[config.mk]
export PLATFORM = ihp-sg13g2
export DESIGN_NAME = issue_scoreboard_flat
export DESIGN_NICKNAME = d
export VERILOG_FILES = /design/src/rtl/issue_scoreboard_if.sv /design/src/rtl/issue_scoreboard.sv /design/src/flat_wrapper.sv
export SDC_FILE = /design/constraint.sdc
export NUM_CORES = 1
export LEC_CHECK = 0
export BUFFER_PORTS_ARGS = -buffer_cell sg13g2_buf_2
export CAP_MARGIN = 25
export CORE_UTILIZATION = 30
export DETAILED_ROUTE_END_ITERATION = 16
export GPL_TIMING_DRIVEN = 0
export HOLD_SLACK_MARGIN = 0.05
export PLACE_DENSITY = 0.47
export RECOVER_POWER = 50
export SYNTH_ARGS = -nofsm -noshare
export SYNTH_HDL_FRONTEND = slang
export SYNTH_SLANG_ARGS = --single-unit
[constraint.sdc]
create_clock -name clk -period 3.29 [get_ports clk]
set_input_delay 0.658 -clock clk [delete_from_list [all_inputs] [get_ports clk]]
set_output_delay 0.658 -clock clk [all_outputs]
set_load 0.01 [all_outputs]
[src/rtl/issue_scoreboard_if.sv]
// Candidate-instruction channel between the instruction queue head and the issue scoreboard.
// The master drives the candidate; the scoreboard (slave) answers with in_ready.
interface issue_scoreboard_if #(
  parameter int NUM_PIPES = 4,
  parameter int REG_WIDTH = 5
);
  logic                 in_valid;
  logic                 in_ready;
  logic [NUM_PIPES-1:0] in_pipe;
  logic [REG_WIDTH-1:0] in_rd;
  logic [REG_WIDTH-1:0] in_rs1;
  logic [REG_WIDTH-1:0] in_rs2;
  logic                 in_rd_write;
  logic                 in_rs1_used;
  logic                 in_rs2_used;

  modport master (
    output in_valid, in_pipe, in_rd, in_rs1, in_rs2,
    output in_rd_write, in_rs1_used, in_rs2_used,
    input  in_ready
  );

  modport slave (
    input  in_valid, in_pipe, in_rd, in_rs1, in_rs2,
    input  in_rd_write, in_rs1_used, in_rs2_used,
    output in_ready
  );
endinterface

[src/rtl/issue_scoreboard.sv]
// Issue control for N execution pipes: register scoreboard, write-back slot reservation,
// variable-latency pipe tracking, flush history and a saturating stall counter.
module issue_scoreboard #(
  parameter int                        NUM_REGS     = 32,
  parameter int                        REG_WIDTH    = 5,
  parameter int                        NUM_PIPES    = 4,
  parameter logic [4*NUM_PIPES-1:0]    PIPE_LATENCY = 16'h0321,
  parameter int                        MAX_LATENCY  = 8,
  parameter int                        FLUSH_DEPTH  = 2,
  parameter int                        CNT_WIDTH    = 16
) (
  input  logic                 clk,
  input  logic                 rst,
  issue_scoreboard_if.slave    cand,
  input  logic                 wb_en,
  input  logic [REG_WIDTH-1:0] wb_rd,
  input  logic [NUM_PIPES-1:0] var_done,
  input  logic                 flush,
  output logic                 issue_valid,
  output logic [NUM_PIPES-1:0] issue_pipe,
  output logic [REG_WIDTH-1:0] issue_rd,
  output logic [REG_WIDTH-1:0] issue_rs1,
  output logic [REG_WIDTH-1:0] issue_rs2,
  output logic [NUM_REGS-1:0]  sb_pending,
  output logic [CNT_WIDTH-1:0] stall_count
);

  logic [NUM_REGS-1:0]  r_pend;
  logic [MAX_LATENCY:0] r_resv;
  logic [FLUSH_DEPTH-1:0] r_hist_vld;
  logic [REG_WIDTH-1:0] r_hist_rd [FLUSH_DEPTH];
  logic                 r_var_pend;
  logic [NUM_PIPES-1:0] r_var_pipe;
  logic                 r_issue_valid;
  logic [NUM_PIPES-1:0] r_issue_pipe;
  logic [REG_WIDTH-1:0] r_issue_rd;
  logic [REG_WIDTH-1:0] r_issue_rs1;
  logic [REG_WIDTH-1:0] r_issue_rs2;
  logic [CNT_WIDTH-1:0] r_stall;

  logic [3:0]           w_lat;
  logic                 w_nop;
  logic                 w_var;
  logic                 w_wbc;
  logic                 w_raw;
  logic                 w_fire;
  logic                 w_ready;
  logic                 w_hist_new;
  logic [NUM_REGS-1:0]  w_set;
  logic [NUM_REGS-1:0]  w_clr;
  logic [NUM_REGS-1:0]  w_pend_next;
  logic [MAX_LATENCY:0] w_resv_next;

  always_comb begin
    w_lat = '0;
    for (int p = 0; p < NUM_PIPES; p++)
      if (cand.in_pipe[p]) w_lat = w_lat | PIPE_LATENCY[4*p +: 4];
    w_nop = ~|cand.in_pipe;
    w_var = !w_nop && (w_lat == 4'd0);

    // A fixed-latency op at L writes back in the same cycle as whatever set R[L] earlier.
    w_wbc = 1'b0;
    for (int l = 1; l <= MAX_LATENCY; l++)
      if (!w_var && w_lat == 4'(l)) w_wbc = w_wbc | r_resv[l];

    w_raw = (cand.in_rs1_used & r_pend[cand.in_rs1]) |
            (cand.in_rs2_used & r_pend[cand.in_rs2]) |
            (cand.in_rd_write & r_pend[cand.in_rd]);

    w_fire  = cand.in_valid & !w_nop & !flush & !w_raw & !w_wbc & !r_var_pend;
    w_ready = w_nop ? (cand.in_valid & !flush) : w_fire;

    w_set = '0;
    if (w_fire && cand.in_rd_write && cand.in_rd != '0) w_set[cand.in_rd] = 1'b1;

    w_clr = '0;
    if (wb_en) w_clr[wb_rd] = 1'b1;
    if (flush)
      for (int i = 0; i < FLUSH_DEPTH; i++)
        if (r_hist_vld[i]) w_clr[r_hist_rd[i]] = 1'b1;

    w_pend_next    = (r_pend & ~w_clr) | w_set;
    w_pend_next[0] = 1'b0;

    w_resv_next = r_resv >> 1;
    for (int l = 1; l <= MAX_LATENCY; l++)
      if (w_fire && !w_var && w_lat == 4'(l)) w_resv_next[l-1] = 1'b1;

    // Only ops that actually claimed their rd are rolled back by a flush.
    w_hist_new = cand.in_rd_write & (cand.in_rd != '0) & !r_pend[cand.in_rd];
  end

  always_ff @(posedge clk or posedge rst) begin
    if (rst) begin
      r_pend        <= '0;
      r_resv        <= '0;
      r_hist_vld    <= '0;
      for (int i = 0; i < FLUSH_DEPTH; i++) r_hist_rd[i] <= '0;
      r_var_pend    <= 1'b0;
      r_var_pipe    <= '0;
      r_issue_valid <= 1'b0;
      r_issue_pipe  <= '0;
      r_issue_rd    <= '0;
      r_issue_rs1   <= '0;
      r_issue_rs2   <= '0;
      r_stall       <= '0;
    end else begin
      r_pend <= w_pend_next;
      r_resv <= w_resv_next;

      if (flush) begin
        r_hist_vld <= '0;
        for (int i = 0; i < FLUSH_DEPTH; i++) r_hist_rd[i] <= '0;
      end else if (w_fire) begin
        for (int i = FLUSH_DEPTH-1; i > 0; i--) begin
          r_hist_vld[i] <= r_hist_vld[i-1];
          r_hist_rd[i]  <= r_hist_rd[i-1];
        end
        r_hist_vld[0] <= w_hist_new;
        r_hist_rd[0]  <= cand.in_rd;
      end

      if (flush || (|(var_done & r_var_pipe))) begin
        r_var_pend <= 1'b0;
        r_var_pipe <= '0;
      end else if (w_fire && w_var) begin
        r_var_pend <= 1'b1;
        r_var_pipe <= cand.in_pipe;
      end

      r_issue_valid <= w_fire;
      r_issue_pipe  <= cand.in_pipe;
      r_issue_rd    <= cand.in_rd;
      r_issue_rs1   <= cand.in_rs1;
      r_issue_rs2   <= cand.in_rs2;

      if (cand.in_valid && !w_ready && !flush && r_stall != '1)
        r_stall <= r_stall + 1'b1;
    end
  end

  assign cand.in_ready = w_ready;
  assign issue_valid   = r_issue_valid;
  assign issue_pipe    = r_issue_pipe;
  assign issue_rd      = r_issue_rd;
  assign issue_rs1     = r_issue_rs1;
  assign issue_rs2     = r_issue_rs2;
  assign sb_pending    = r_pend;
  assign stall_count   = r_stall;

endmodule

[src/flat_wrapper.sv]
// flat-port wrapper written by rule: the top's interface ports become plain ports
module issue_scoreboard_flat 
#(
  parameter int                        NUM_REGS     = 32,
  parameter int                        REG_WIDTH    = 5,
  parameter int                        NUM_PIPES    = 4,
  parameter logic [4*NUM_PIPES-1:0]    PIPE_LATENCY = 16'h0321,
  parameter int                        MAX_LATENCY  = 8,
  parameter int                        FLUSH_DEPTH  = 2,
  parameter int                        CNT_WIDTH    = 16
)
  (clk, rst, wb_en, wb_rd, var_done, flush, issue_valid, issue_pipe, issue_rd, issue_rs1, issue_rs2, sb_pending, stall_count, cand_in_valid, cand_in_pipe, cand_in_rd, cand_in_rs1, cand_in_rs2, cand_in_rd_write, cand_in_rs1_used, cand_in_rs2_used, cand_in_ready);
  issue_scoreboard_if #(.NUM_PIPES(NUM_PIPES), .REG_WIDTH(REG_WIDTH)) cand_i ();
  input  logic clk;
  input  logic rst;
  input  logic wb_en;
  input  logic [REG_WIDTH-1:0] wb_rd;
  input  logic [NUM_PIPES-1:0] var_done;
  input  logic flush;
  output logic issue_valid;
  output logic [NUM_PIPES-1:0] issue_pipe;
  output logic [REG_WIDTH-1:0] issue_rd;
  output logic [REG_WIDTH-1:0] issue_rs1;
  output logic [REG_WIDTH-1:0] issue_rs2;
  output logic [NUM_REGS-1:0] sb_pending;
  output logic [CNT_WIDTH-1:0] stall_count;
  input wire logic [$bits(cand_i.in_valid)-1:0] cand_in_valid;
  input wire logic [$bits(cand_i.in_pipe)-1:0] cand_in_pipe;
  input wire logic [$bits(cand_i.in_rd)-1:0] cand_in_rd;
  input wire logic [$bits(cand_i.in_rs1)-1:0] cand_in_rs1;
  input wire logic [$bits(cand_i.in_rs2)-1:0] cand_in_rs2;
  input wire logic [$bits(cand_i.in_rd_write)-1:0] cand_in_rd_write;
  input wire logic [$bits(cand_i.in_rs1_used)-1:0] cand_in_rs1_used;
  input wire logic [$bits(cand_i.in_rs2_used)-1:0] cand_in_rs2_used;
  output wire logic [$bits(cand_i.in_ready)-1:0] cand_in_ready;
  assign cand_i.in_valid = cand_in_valid;
  assign cand_i.in_pipe = cand_in_pipe;
  assign cand_i.in_rd = cand_in_rd;
  assign cand_i.in_rs1 = cand_in_rs1;
  assign cand_i.in_rs2 = cand_in_rs2;
  assign cand_i.in_rd_write = cand_in_rd_write;
  assign cand_i.in_rs1_used = cand_in_rs1_used;
  assign cand_i.in_rs2_used = cand_in_rs2_used;
  assign cand_in_ready = cand_i.in_ready;
  issue_scoreboard #(.NUM_REGS(NUM_REGS), .REG_WIDTH(REG_WIDTH), .NUM_PIPES(NUM_PIPES), .PIPE_LATENCY(PIPE_LATENCY), .MAX_LATENCY(MAX_LATENCY), .FLUSH_DEPTH(FLUSH_DEPTH), .CNT_WIDTH(CNT_WIDTH)) u_core (.clk(clk), .rst(rst), .cand(cand_i), .wb_en(wb_en), .wb_rd(wb_rd), .var_done(var_done), .flush(flush), .issue_valid(issue_valid), .issue_pipe(issue_pipe), .issue_rd(issue_rd), .issue_rs1(issue_rs1), .issue_rs2(issue_rs2), .sb_pending(sb_pending), .stall_count(stall_count));
endmodule
* After elaboration in Yosys (flattened, before gate mapping) *
Index checks and enable logic that the tools add are counted.

word-level totals
  word-level logic and storage cells = 146
  bits in registers = 92
  bits of input ports = 36

cells by class
  bitwise logic cells = 25
  $add $sub $neg = 1
  mux-type cells = 47
  equal/unequal tests = 9
  $lt $le $gt $ge = 10
  reductions and logical operators = 41

operators by type and width
  kind                   count
  $mux 32                6
  $or 32x32->32          3
  $lt 5x6->1 const B     6
  $and 32x32->32         1
  $not 32->32            1
  $logic_and 1x1->1      27
  $mux 1                 26
  $demux 1 s5            4
  $ge 5x1->1 const B     4
  $mux 10                2
  $add 16x1->16 const B  1
  $eq 4x3->1 const B     4
  $ne 16x16->1 const B   1
  $bmux 1 s5             3
  $and 1x1->1            11
  $eq 4x2->1 const B     2
  $mux 2                 4
  $mux 4                 2
  $or 1x1->1             8
  $reduce_or 4->1        2
  $logic_not 1->1        7
  $reduce_bool 5->1      1
  $and 4x4->4            1
  $eq 4x1->1 const B     1
  other kinds (4)        5

* Longest topological paths before layout *
Gate-level depths: netlist (run 1).

  depth after elaboration = 28
  gate-level depth with buffers = 12
  gate-level depth less buffers = 8

* Least setup slack after synthesis (run 1) *
Ideal clock, no wire load.

  path kind = input to output
  from = input cand_in_rs1[0]
  to = output cand_in_ready
  slack = 0.872 ns
  data arrival time = 1.760 ns
  cell stages on the path = 9
  path buffers = 3
  required time = 2.632 ns
  cell sequence = buf_4 mux4_1 mux4_1 o21ai_1 o21ai_1 nor2_2 buf_8 buf_2 a21o_1

between the ends
  longest elaborated chain between the ends = 10

ends and longest elaborated chain
  element                       RTL line                RTL
  start: declaration            flat_wrapper.sv:30      input wire logic [$bits(cand_i.in_rs1)-1:0] cand_in_rs1;
  $bmux 1 s5                    issue_scoreboard.sv:66  w_raw = (cand.in_rs1_used & r_pend[cand.in_rs1]) |
  $mux 1 (not written as such)  issue_scoreboard.sv:66
  $and 1x1->1                   issue_scoreboard.sv:66
  $or 1x1->1                    issue_scoreboard.sv:66
  $or 1x1->1                    issue_scoreboard.sv:67  (cand.in_rs2_used & r_pend[cand.in_rs2]) |
  $logic_not 1->1               issue_scoreboard.sv:70  w_fire = cand.in_valid & !w_nop & !flush & !w_raw & !w_wbc & !r_var_pend;
  $and 1x1->1 (3 in a row)      issue_scoreboard.sv:70
  $mux 1                        issue_scoreboard.sv:71  w_ready = w_nop ? (cand.in_valid & !flush) : w_fire;
  end: declaration              flat_wrapper.sv:35      output wire logic [$bits(cand_i.in_ready)-1:0] cand_in_ready;

Every way passes these cells. The select of a mux whose other input is x is not followed.

* Worst setup path after layout (run 1) *
  from = input cand_in_rd[0]
  to = output cand_in_ready

between the ends
  longest elaborated chain between the ends = 9

ends and longest elaborated chain
  element                       RTL line                RTL
  start: declaration            flat_wrapper.sv:29      input wire logic [$bits(cand_i.in_rd)-1:0] cand_in_rd;
  $bmux 1 s5                    issue_scoreboard.sv:68  (cand.in_rd_write & r_pend[cand.in_rd]);
  $mux 1 (not written as such)  issue_scoreboard.sv:68
  $and 1x1->1                   issue_scoreboard.sv:68
  $or 1x1->1                    issue_scoreboard.sv:67
  $logic_not 1->1               issue_scoreboard.sv:70
  $and 1x1->1 (3 in a row)      issue_scoreboard.sv:70
  $mux 1                        issue_scoreboard.sv:71

Every way passes these cells. The select of a mux whose other input is x is not followed.

==> reports/metrics.yaml, run 1 <==
status: "finished, violations left"
violations: "fanout limit"
r2r_end: "u_core.r_hist_vld[0]"
metal2Wirelength_um: 13370
holdBufCountCts: 0
critPathArrivalTime_ns: 2.57
cap_violations: 0
p_leak_nw: 1276
ys_types: 32
place_hpwl_um: 20540
synth_cells: 550
period_share: 0.9797
pin_count: 105
ctsHtreeMaxLevel: 4
r2r-start: "u_core.sb_pending[5]"
setup_viol: 0
synth_area_um2: 9482
slew_violations: 0
ys_seq_area_frac: 0.4443
die_h_um: 212.8
yosysTopAreaCell: "dfrbpq_1"
final_util: 0.3713
synth.net_count: 586
synth_area_leaders: "dfrbpq_1 (44%), o21ai_1 (10%), mux4_1 (7.6%)"
synth.top_cell.area_share: 0.4443
fillCellCount: 1972
yosys_warnings: 1
wirelength_um: 26320
die_w_um: 212.8
wl_metal4_um: 834
routabilityCongestion: 0.4675
synth.avg_cell_area_um2: 17.24
startpoint_type: "primary input"
worstPathRequired_ns: 2.63
die_area_um2: 45280
slew_headroom: 0.8591
diodes: 0
top_layer_used: "Metal4"
firstDrtPassIters: 4
synth_seq_cells: 86
drt_iter0_drc: 345
worst_pin_slew_ns: 0.3533
critPathKind: "in2out"
dp.cells: 690
ir_drop_mv: 4.745
hold_class: "reg2reg"
insertion_delay_ns: 0.30
rows: 46
antenna_left: 0
fp.coreArea_um2: 30800
vias: 4834
root_buffer: "buf_8"
routed_via_density: 6.723
skew_ns: 0.003098
holdPathStages: 1
area.growth.synth_to_final_pct: 20.61
cts_tree: "built"
p_per_area_nw_per_um2: 266.9
clock.fmax_mhz: 310.2
overflow: 0
hold_violations: 0
dr_wl_metal3_um: 12120
fin_crit_ns: 3.223
grt_start_max_net_pins: 17
clk_pin_slew_ns: 0.03
hold_end: "u_core.r_var_pipe[0]"
wl_per_cell_um: 36.61
grt_usage: 0.07826
drv_fanout: 1
final_cells: 719
antenna_found_initial: 0
drive_gt1_frac: 0.1474
grt_pass1_wl_um: 38760
nets: 747
hp-start: "u_core.r_var_pipe[0]"
end_kind: "output pin"
cts_buffers: 17
reg2regPathDepth: 13
cts_max_path_buffers: 2
grt_pass1_vias: 4907
cts.sinks: 86
remaining_drc_errors: 0
cp_max_fo: 8
io_buffer_count: 100
start_util: 0.3079
tap_cells: 0
r2r_slack_ns: 1.05
-- cells by family (layout without fill, tap and decap cells) --
kind of cell	after synthesis	count (layout)	synth area share
AO/OA/AOI/OAI	151	151	0.1590
XOR/XNOR	13	13	0.01990
buffers and inverters	59	228	0.06678
flip-flops	86	86	0.4443
multiplexers	37	37	0.1108
other	1	1	0.0007654
AND/OR/NAND/NOR	203	203	0.1984
-- where the power goes --
part           switching (mW)  total (mW)  internal, mW
clock                   0.354        1.09         0.737
combinational           0.181       0.358         0.177
sequential             0.0760        1.60          1.53
-- worst max path at each step --
stage	start	endpoint	slack (ns)	cells past startpoint
after global routing	cand_in_rd[3]	cand_in_ready	-0.02	15
final	cand_in_rd[0]	cand_in_ready	0.07	17
after global placement	rst	u_core.sb_pending[17]	0.25	2
after floorplan	cand_in_rs1[0]	cand_in_ready	0.87	9
after detailed placement	cand_in_rd[0]	cand_in_ready	-0.29	17
after CTS	cand_in_rs1[2]	cand_in_ready	0.01	14
-- Yosys cell counts (all sizes together) --
master	count
mux4	19
nand3b	14
nor3	9
a21o	32
nand2	35
a21oi	5
nor4	16
o21ai	108
xor2	6
nand2b	36
tielo	1
buf	48
a221oi	3
and4	2
nor2b	13
dfrbpq	86
nand4	5
inv	11
or2	29
a22oi	3
nor2	15
and2	6
or3	2
mux2	18
nand3	21
xnor2	7
-- stage by stage --
stage	setup WS (ns)	TNS [ns]	area (um2)	total power, mW	hold slack, ns
after floorplan	0.8725	0	9482	1.805	0.2549
after global placement	0.2469	0	10390	1.971	0.2643
after detailed placement	-0.2930	-0.2930	10680	1.980	0.2675
after CTS	0.01155	0	11490	3.082	0.2776
after global routing	-0.01959	-0.01959	11440	3.157	0.2868
final	0.06673	0	11440	3.052	0.2724
-- metal layers --
metal / up-vias / track usage
Metal1: 2378 / -
Metal2: 2315 / 0.1919
Metal3: 141 / 0.1268
Metal4: 0 / 0.0009761
Metal5: - / 0
-- cells in the final DEF, fill, tap and decap left out, types with 18 or more instances in the layout --
master,instances
inv_1,21
o21ai_1,108
mux2_1,18
nand2_1,35
nand2b_1,35
a21o_1,32
dfrbpq_1,86
nand3_1,21
mux4_1,19
buf_2,65
or2_1,29
buf_1,105
-- worst max-delay path: stages --
cell and delay [ns]:
buf_1 0.08, buf_8 0.08, buf_2 0.14, buf_4 0.14, buf_2 0.14, mux2_1 0.18, nand2_1 0.04, o21ai_1 0.09
o21ai_1 0.12, nand2b_1 0.12, nor2_2 0.13, buf_8 0.10, buf_2 0.13, buf_2 0.12, buf_4 0.12, a21o_1 0.08
buf_2 0.08
-- final cells by class --
class | count | area (um2) | share of cell area
multi-input cells | 404 | 4629 | 0.4047
flip-flops and latches | 86 | 4213 | 0.3684
repair buffers | 142 | 1150 | 0.1006
clock buffers | 17 | 749.3 | 0.06552
plain buffers | 48 | 573.4 | 0.05013
inverters | 11 | 59.88 | 0.005236
clock inverters | 10 | 54.43 | 0.004760
tie cells | 1 | 7.258 | 0.0006346
-- what timing repair did --
action | CTS | global route
endpoints found under the setup margin | 1 | 1
gates resized for setup | 5 | 5
setup buffers | 0 | 2
pin swaps | 0 | 1
cloned | 0 | 0
-- state kept, by name (all words and copies together) (netlist names), 4 cells and up --
| name | count |
|---|---|
| u_core.r_var_pipe | 4 |
| u_core.issue_pipe | 4 |
| u_core.r_hist_rd | 10 |
| u_core.issue_rd | 5 |
| u_core.sb_pending | 31 |
| u_core.issue_rs2 | 5 |
| u_core.issue_rs1 | 5 |
| u_core.stall_count | 16 |
Note: power is estimated with default switching activity, not from simulation.
==> run 2: changes to the inputs <==
--- a/config.mk
+++ b/config.mk
@@ -5,6 +5,7 @@
 export SDC_FILE = /design/constraint.sdc
 export NUM_CORES = 1
 export LEC_CHECK = 0
+export ABC_AREA = 1
 export BUFFER_PORTS_ARGS = -buffer_cell sg13g2_buf_2
 export CAP_MARGIN = 25
 export CORE_UTILIZATION = 30
@@ -12,7 +13,7 @@
 export GPL_TIMING_DRIVEN = 0
 export HOLD_SLACK_MARGIN = 0.05
 export PLACE_DENSITY = 0.47
-export RECOVER_POWER = 50
+export RECOVER_POWER = 100
 export SYNTH_ARGS = -nofsm -noshare
 export SYNTH_HDL_FRONTEND = slang
 export SYNTH_SLANG_ARGS = --single-unit
==> run 2 against run 1 <==
Compared with the run above: flip-flop and latch count unchanged; the run still ends with fanout limit unresolved; setup slack improved by 0.11 ns; critical path depth increased by 6; final cell count increased by 28%; core utilization decreased by 0.73 points; clock skew increased by 0.0012 ns.
==> reports/metrics.yaml, run 2 <==
status: "finished, violations left"
violations: "fanout limit"
cp_max_fo: 8  # unchanged
insertion_delay_ns: 0.30  # about the same
critPathArrivalTime_ns: 2.45  # -0.12 ns
synth_ff_type: "dfrbpq_1"
synth_seq_cells: 86  # unchanged
area.growth.synth_to_final_pct: 18.99
worst_pin_slew_ns: 0.7532  # +0.3999 ns
routabilityCongestion: 0.4725  # +1.1%
cts_max_path_buffers: 2  # unchanged
ir_drop_mv: 4.115  # -13%
period_share: 0.9457  # -0.03400
synth_area_leaders: "dfrbpq_1 (43%), nand2_1 (14%), o21ai_1 (8.2%)"
final_cells: 921  # +28%
tns_ns: 0  # unchanged
routed_via_density: 6.275  # -6.7%
drive_gt1_frac: 0.07818  # -0.06925
yosysTopAreaCell: "dfrbpq_1"
tap_cells: 0  # unchanged
pin_count: 105  # unchanged
grt_pass1_wl_um: 41930  # +8.2%
synthTopCellsByCount: "nand2_1 (188), o21ai_1 (88), dfrbpq_1 (86)"
startpoint_type: "primary input"
grt_usage: 0.08312  # +0.004862
die_w_um: 215.6  # +1.3%
vias: 5779  # +20%
postCtsSetupRepairBufs: 0  # unchanged
die_h_um: 215.6  # +1.3%
firstDrtPassIters: 4  # unchanged
synth.net_count: 790  # +35%
place_ws_ns: -0.4596  # -0.1666 ns
wl_metal4_um: 1058  # +27%
start_util: 0.3059  # -0.001954
slew_headroom: 0.6996  # -0.1595
final_util: 0.3640  # -0.007305
grt_pass1_vias: 5760  # +17%
critPathKind: "in2out"
io_buffer_count: 103  # +3.0%
cts.sinks: 86  # unchanged
hold_violations: 0  # unchanged
synth_cells: 754  # +37%
remaining_drc_errors: 0  # unchanged
grt_setup_unrepaired: "no"
clock.fmax_mhz: 321.4  # +3.6%
overflow: 0  # unchanged
synth_area_um2: 9783  # +3.2%
end_kind: "output pin"
nets: 949  # +27%
yosys_warnings: 1  # unchanged
yosysMostFrequentCell: "nand2_1"
cts_tree: "built"
setup_viol: 0  # unchanged
fin_crit_ns: 3.111  # -0.1119 ns
grt_start_max_net_pins: 17  # unchanged
place_hpwl_um: 23150  # +13%
metal2Wirelength_um: 14970  # +12%
drv_fanout: 1  # unchanged
ctsHtreeMaxLevel: 4  # unchanged
root_buffer: "buf_8"
largest_reg_flops: 31  # unchanged
ys_types: 27  # -16%
p_per_area_nw_per_um2: 269.3  # +0.90%
clk_pin_slew_ns: 0.03  # about the same
cap_violations: 0  # unchanged
dr_wl_metal3_um: 13010  # +7.3%
layout_commonest_cell: "nand2_1"
die_area_um2: 46480  # +2.6%
worstPathRequired_ns: 2.63  # about the same
wl_per_cell_um: 31.53  # -14%
cts_buffers: 17  # unchanged
diodes: 0  # unchanged
antenna_found_initial: 0  # unchanged
ys_seq_area_frac: 0.4307  # -0.01365
synth.top_cell.area_share: 0.4307  # -0.01365
layout_common_cells: "nand2_1 (197), buf_1 (142), o21ai_1 (88), inv_1 (86), dfrbpq_1 (86)"
dp.cells: 895  # +30%
hold_class: "reg2reg"
rows: 47  # +2.2%
p_leak_nw: 1303  # +2.1%
wirelength_um: 29040  # +10%
slew_violations: 0  # unchanged
skew_ns: 0.004265  # +0.001167 ns
antenna_left: 0  # unchanged
postLayoutSetupSlackWorst_ns: 0.1786  # +0.1119 ns
fillCellCount: 2196  # +11%
fp.coreArea_um2: 31980  # +3.8%
drt_iter0_drc: 300  # -13%
synth.avg_cell_area_um2: 12.98  # -25%
## run 2: metal layers
metal / track usage / part of all wire / up-vias
Metal3: 0.1354 / 0.45 / 168
Metal4: 0.001904 / 0.036 / 0
Metal1: - / - / 2895
Metal5: 0 / 0 / -
Metal2: 0.2018 / 0.52 / 2716
## run 2: what timing repair did
action | in CTS | in global routing
cloned | 0 | 0
resized for setup | 15 | 3
hold buffers | 0 | 0
endpoints found under the setup margin | 1 | 1
## run 2: final cells by class
class / count / area, um2 / share of cell area
clock inverter: 10 / 54.43 / 0.004676
clock buffer: 17 / 749.3 / 0.06437
sequential: 86 / 4213 / 0.3619
inverter: 79 / 435.5 / 0.03741
buffer: 33 / 277.6 / 0.02385
multi-input combinational: 554 / 4808 / 0.4130
tie: 1 / 7.258 / 0.0006234
timing repair buffer: 141 / 1096 / 0.09414
## run 2: critical path: stages
cell     delay (ns)
buf_2          0.06
buf_4          0.10
inv_2          0.05
buf_4          0.13
nor2_2         0.08
buf_2          0.12
buf_4          0.13
nand2_1        0.04
nand2_1        0.05
nor2_1         0.06
nor2b_1        0.04
nor2_1         0.07
nand2_1        0.06
nor2_1         0.06
nor2b_1        0.05
nor2b_2        0.07
nand2_1        0.07
nor2b_1        0.10
buf_8          0.12
inv_2          0.06
buf_4          0.11
o21ai_1        0.05
buf_2          0.11
## run 2: power by group
part           internal (mW)  total (mW)  switching [mW]
clock network          0.737        1.11           0.368
logic                  0.142       0.417           0.275
registers               1.54        1.61          0.0709
## run 2: kinds of logic (layout without fill, tap and decap cells)
group	after synthesis	in the layout	synth area share
buffers and inverters	113	280	0.07456
and+or+nand+nor	391	391	0.3309
DFF	86	86	0.4307
AOI/OAI and AO/OA	154	154	0.1498
xor gates and xnor gates	9	9	0.01335
other	1	1	0.0007419
## run 2: path summary, 6_finish.rpt
kind | from | end | slack, ns | depth (start not counted)
setup / recovery | cand_in_rd[0] | cand_in_ready | 0.18 | 23
hold / removal | u_core.r_var_pipe[1] | u_core.r_var_pipe[1] | 0.27 | 1
setup reg to reg | u_core.stall_count[0] | u_core.stall_count[1] | 1.00 | 13
hold reg to reg | u_core.r_var_pipe[1] | u_core.r_var_pipe[1] | 0.27 | 1
min in group asynchronous | rst | u_core.sb_pending[15] | 0.94 | 4
max in group asynchronous | rst | u_core.r_resv[1] | 1.65 | 7
## run 2: through the flow
step / power (mW) / hold slack, ns / cell area, um2
detailed placement: 2.067 / 0.2690 / 10990
global placement: 2.062 / 0.2666 / 10720
CTS: 3.187 / 0.2767 / 11860
floorplan: 1.850 / 0.2564 / 9783
global route: 3.253 / 0.2810 / 11640
finish: 3.134 / 0.2727 / 11640
==> run 3: changes to the inputs <==
--- a/config.mk
+++ b/config.mk
@@ -8,7 +8,9 @@
 export ABC_AREA = 1
 export BUFFER_PORTS_ARGS = -buffer_cell sg13g2_buf_2
 export CAP_MARGIN = 25
+export CORE_MARGIN = 20
 export CORE_UTILIZATION = 30
+export CTS_BUF_LIST = sg13g2_buf_2 sg13g2_buf_4 sg13g2_buf_8
 export DETAILED_ROUTE_END_ITERATION = 16
 export GPL_TIMING_DRIVEN = 0
 export HOLD_SLACK_MARGIN = 0.05
==> run 3 against run 2 <==
Compared with the run above: the flow still finishes with violations (fanout limit); sequential share of layout area is 0.74 points higher; wire length is 0.46% higher; hold slack better by 0.0025 ns; clock skew is 0.0054 ns higher; die area is 4.7% higher; clock power is 38% lower; core utilization is 0.73 points lower; combinational power is 2% higher; sequential power hardly changed; critical path depth is 1 lower; register-to-register slack hardly changed; critical path type unchanged; largest power group unchanged; highest routed layer is now Metal5.
==> reports/metrics.yaml, run 3 (same netlist as run 2, synthesis figures left out) <==
setup_viol: 0  # unchanged
p_leak_nw: 1311  # +0.64%
status: "finished, violations left"
drt_iter0_drc: 356  # +19%
postLayoutCellArea_um2: 11410  # -2.0%
fp.coreArea_um2: 31980  # unchanged
routabilityCongestion: 0.4856  # +2.8%
grt_pass1_wl_um: 42680  # +1.8%
insertion_delay_ns: 0.24  # -0.06 ns
total_power_mw: 2.725  # -13%
largest_reg_flops: 31  # unchanged
area.growth.synth_to_final_pct: 16.60
start_util: 0.3059  # unchanged
antenna_left: 0  # unchanged
slew_violations: 0  # unchanged
cts_tree: "built"
remaining_drc_errors: 0  # unchanged
worstPathRequired_ns: 2.63  # about the same
fin_crit_ns: 3.098  # -0.01328 ns
cts_buffers: 17  # unchanged
fillCellCount: 2202  # +0.27%
postPlaceCellArea_um2: 10990  # unchanged
io_buffer_count: 103  # unchanged
pwr-share-comb: 0.156  # +0.023
end_kind: "output pin"
switching_share: 0.2386  # +0.01086
rows: 47  # unchanged
wirelength_um: 29170  # +0.46%
startpoint_type: "primary input"
cp_max_fo: 8  # unchanged
grt_usage: 0.08017  # -0.002950
die_area_um2: 48660  # +4.7%
routed_via_density: 6.269  # about the same
clock.fmax_mhz: 322.8  # +0.43%
vias: 5799  # +0.35%
final_util: 0.3567  # -0.007319
power.switching_uw: 650.0  # -8.9%
layout_commonest_cell: "nand2_1"
period_share: 0.9417  # -0.004037
grt_setup_unrepaired: "no"
hold_violations: 0  # unchanged
die_h_um: 220.6  # +2.3%
pwr-share-clk: 0.252  # -0.101
nets: 953  # +0.42%
ir_drop_mv: 4.500  # +9.3%
holdBufCountCts: 0  # unchanged
critPathKind: "in2out"
critPathArrivalTime_ns: 2.44  # about the same
cts_max_path_buffers: 2  # unchanged
clk_pin_slew_ns: 0.03  # about the same
overflow: 0  # unchanged
drive_gt1_frac: 0.09730  # +0.01912
dp.cells: 895  # unchanged
final_cells: 925  # +0.43%
hold_class: "reg2reg"
place_hpwl_um: 23180  # +0.14%
skew_ns: 0.009688  # +0.005423 ns
slew_headroom: 0.7131  # +0.01350
diodes: 0  # unchanged
root_buffer: "buf_8"
antenna_found_initial: 0  # unchanged
cap_violations: 0  # unchanged
wl_per_cell_um: 31.54  # about the same
worst_pin_slew_ns: 0.7193  # -0.03386 ns
pin_count: 105  # unchanged
place_ws_ns: -0.4224  # +0.03722 ns
worst_hold_slack_ns: 0.2752  # +0.002538 ns
layout_common_cells: "nand2_1 (188), buf_1 (137), o21ai_1 (88), inv_1 (87), dfrbpq_1 (86)"
grt_start_max_net_pins: 17  # unchanged
violations: "fanout limit"
drv_fanout: 1  # unchanged
tap_cells: 0  # unchanged
cts.sinks: 86  # unchanged
die_w_um: 220.6  # +2.3%
ctsHtreeMaxLevel: 4  # unchanged
postLayoutSetupSlackWorst_ns: 0.1919  # +0.01328 ns
p_per_area_nw_per_um2: 238.9  # -11%
firstDrtPassIters: 4  # unchanged
grt_pass1_vias: 5768  # +0.14%
p_int_mw: 2.074  # -14%
tns_ns: 0  # unchanged
seq_power_share: 0.592  # +0.078
run 3: cell count changes in the layout (fill, tap and decap cells not counted), sizes merged:
cell	delta
buf	+4
run 3: power by group through the flow:
stage | sequential (mW) | combinational, mW | clock (mW)
2_1_floorplan | 1.62 | 0.226 | 0
6_report | 1.61 | 0.425 | 0.688
3_3_place_gp | 1.63 | 0.428 | 0
4_1_cts | 1.61 | 0.445 | 0.711
5_1_grt | 1.62 | 0.478 | 0.751
3_5_place_dp | 1.63 | 0.440 | 0
run 3: what timing repair did:
action,4_1_cts,5_1_grt
gates resized for setup,14,8
setup endpoints to repair,1,1
setup buffers,0,3
pin swaps,0,2
run 3: layout make-up:
cell class	count	area, um2	share of cell area
tie	1	7.258	0.0006362
multi-input combinational	554	4844	0.4247
timing repair buffer	144	1136	0.09957
inverter	79	433.6	0.03802
clock inverter	10	54.43	0.004772
sequential	86	4213	0.3693
buffer	34	317.5	0.02784
clock buffer	17	401.0	0.03515
run 3: metal layers:
metal,wire length (um),GRT usage,vias to the layer above
Metal1,-,-,2888
Metal4,1122,0.001735,4
Metal2,14970,0.1985,2734
Metal5,35,0,-
Metal3,13040,0.1283,173
run 3: path summary, 6_finish.rpt:
path,start,end,slack [ns],depth (start not counted)
min in group asynchronous,rst,u_core.issue_rs2[2],0.93,3
worst max register to register,u_core.stall_count[0],u_core.stall_count[2],1.01,13
worst max-delay path,cand_in_rd[1],cand_in_ready,0.19,22
max in group asynchronous,rst,u_core.sb_pending[17],1.76,5
worst min-delay path,u_core.r_var_pipe[0],u_core.r_var_pipe[0],0.28,1
worst min register to register,u_core.r_var_pipe[0],u_core.r_var_pipe[0],0.28,1
run 3: worst max-delay path, cell delays in order:
cell     delay (ns)
buf_2          0.06
buf_2          0.09
buf_4          0.13
buf_1          0.14
buf_2          0.17
nand3_1        0.10
nand2_1        0.05
nor2_1         0.04
nor2b_1        0.09
nor2_1         0.05
nand2_1        0.04
nor2_1         0.03
nor2b_1        0.07
nor2b_2        0.05
nand2_1        0.05
nor2b_2        0.04
buf_8          0.09
inv_1          0.07
buf_1          0.12
buf_4          0.13
o21ai_1        0.05
buf_2          0.09
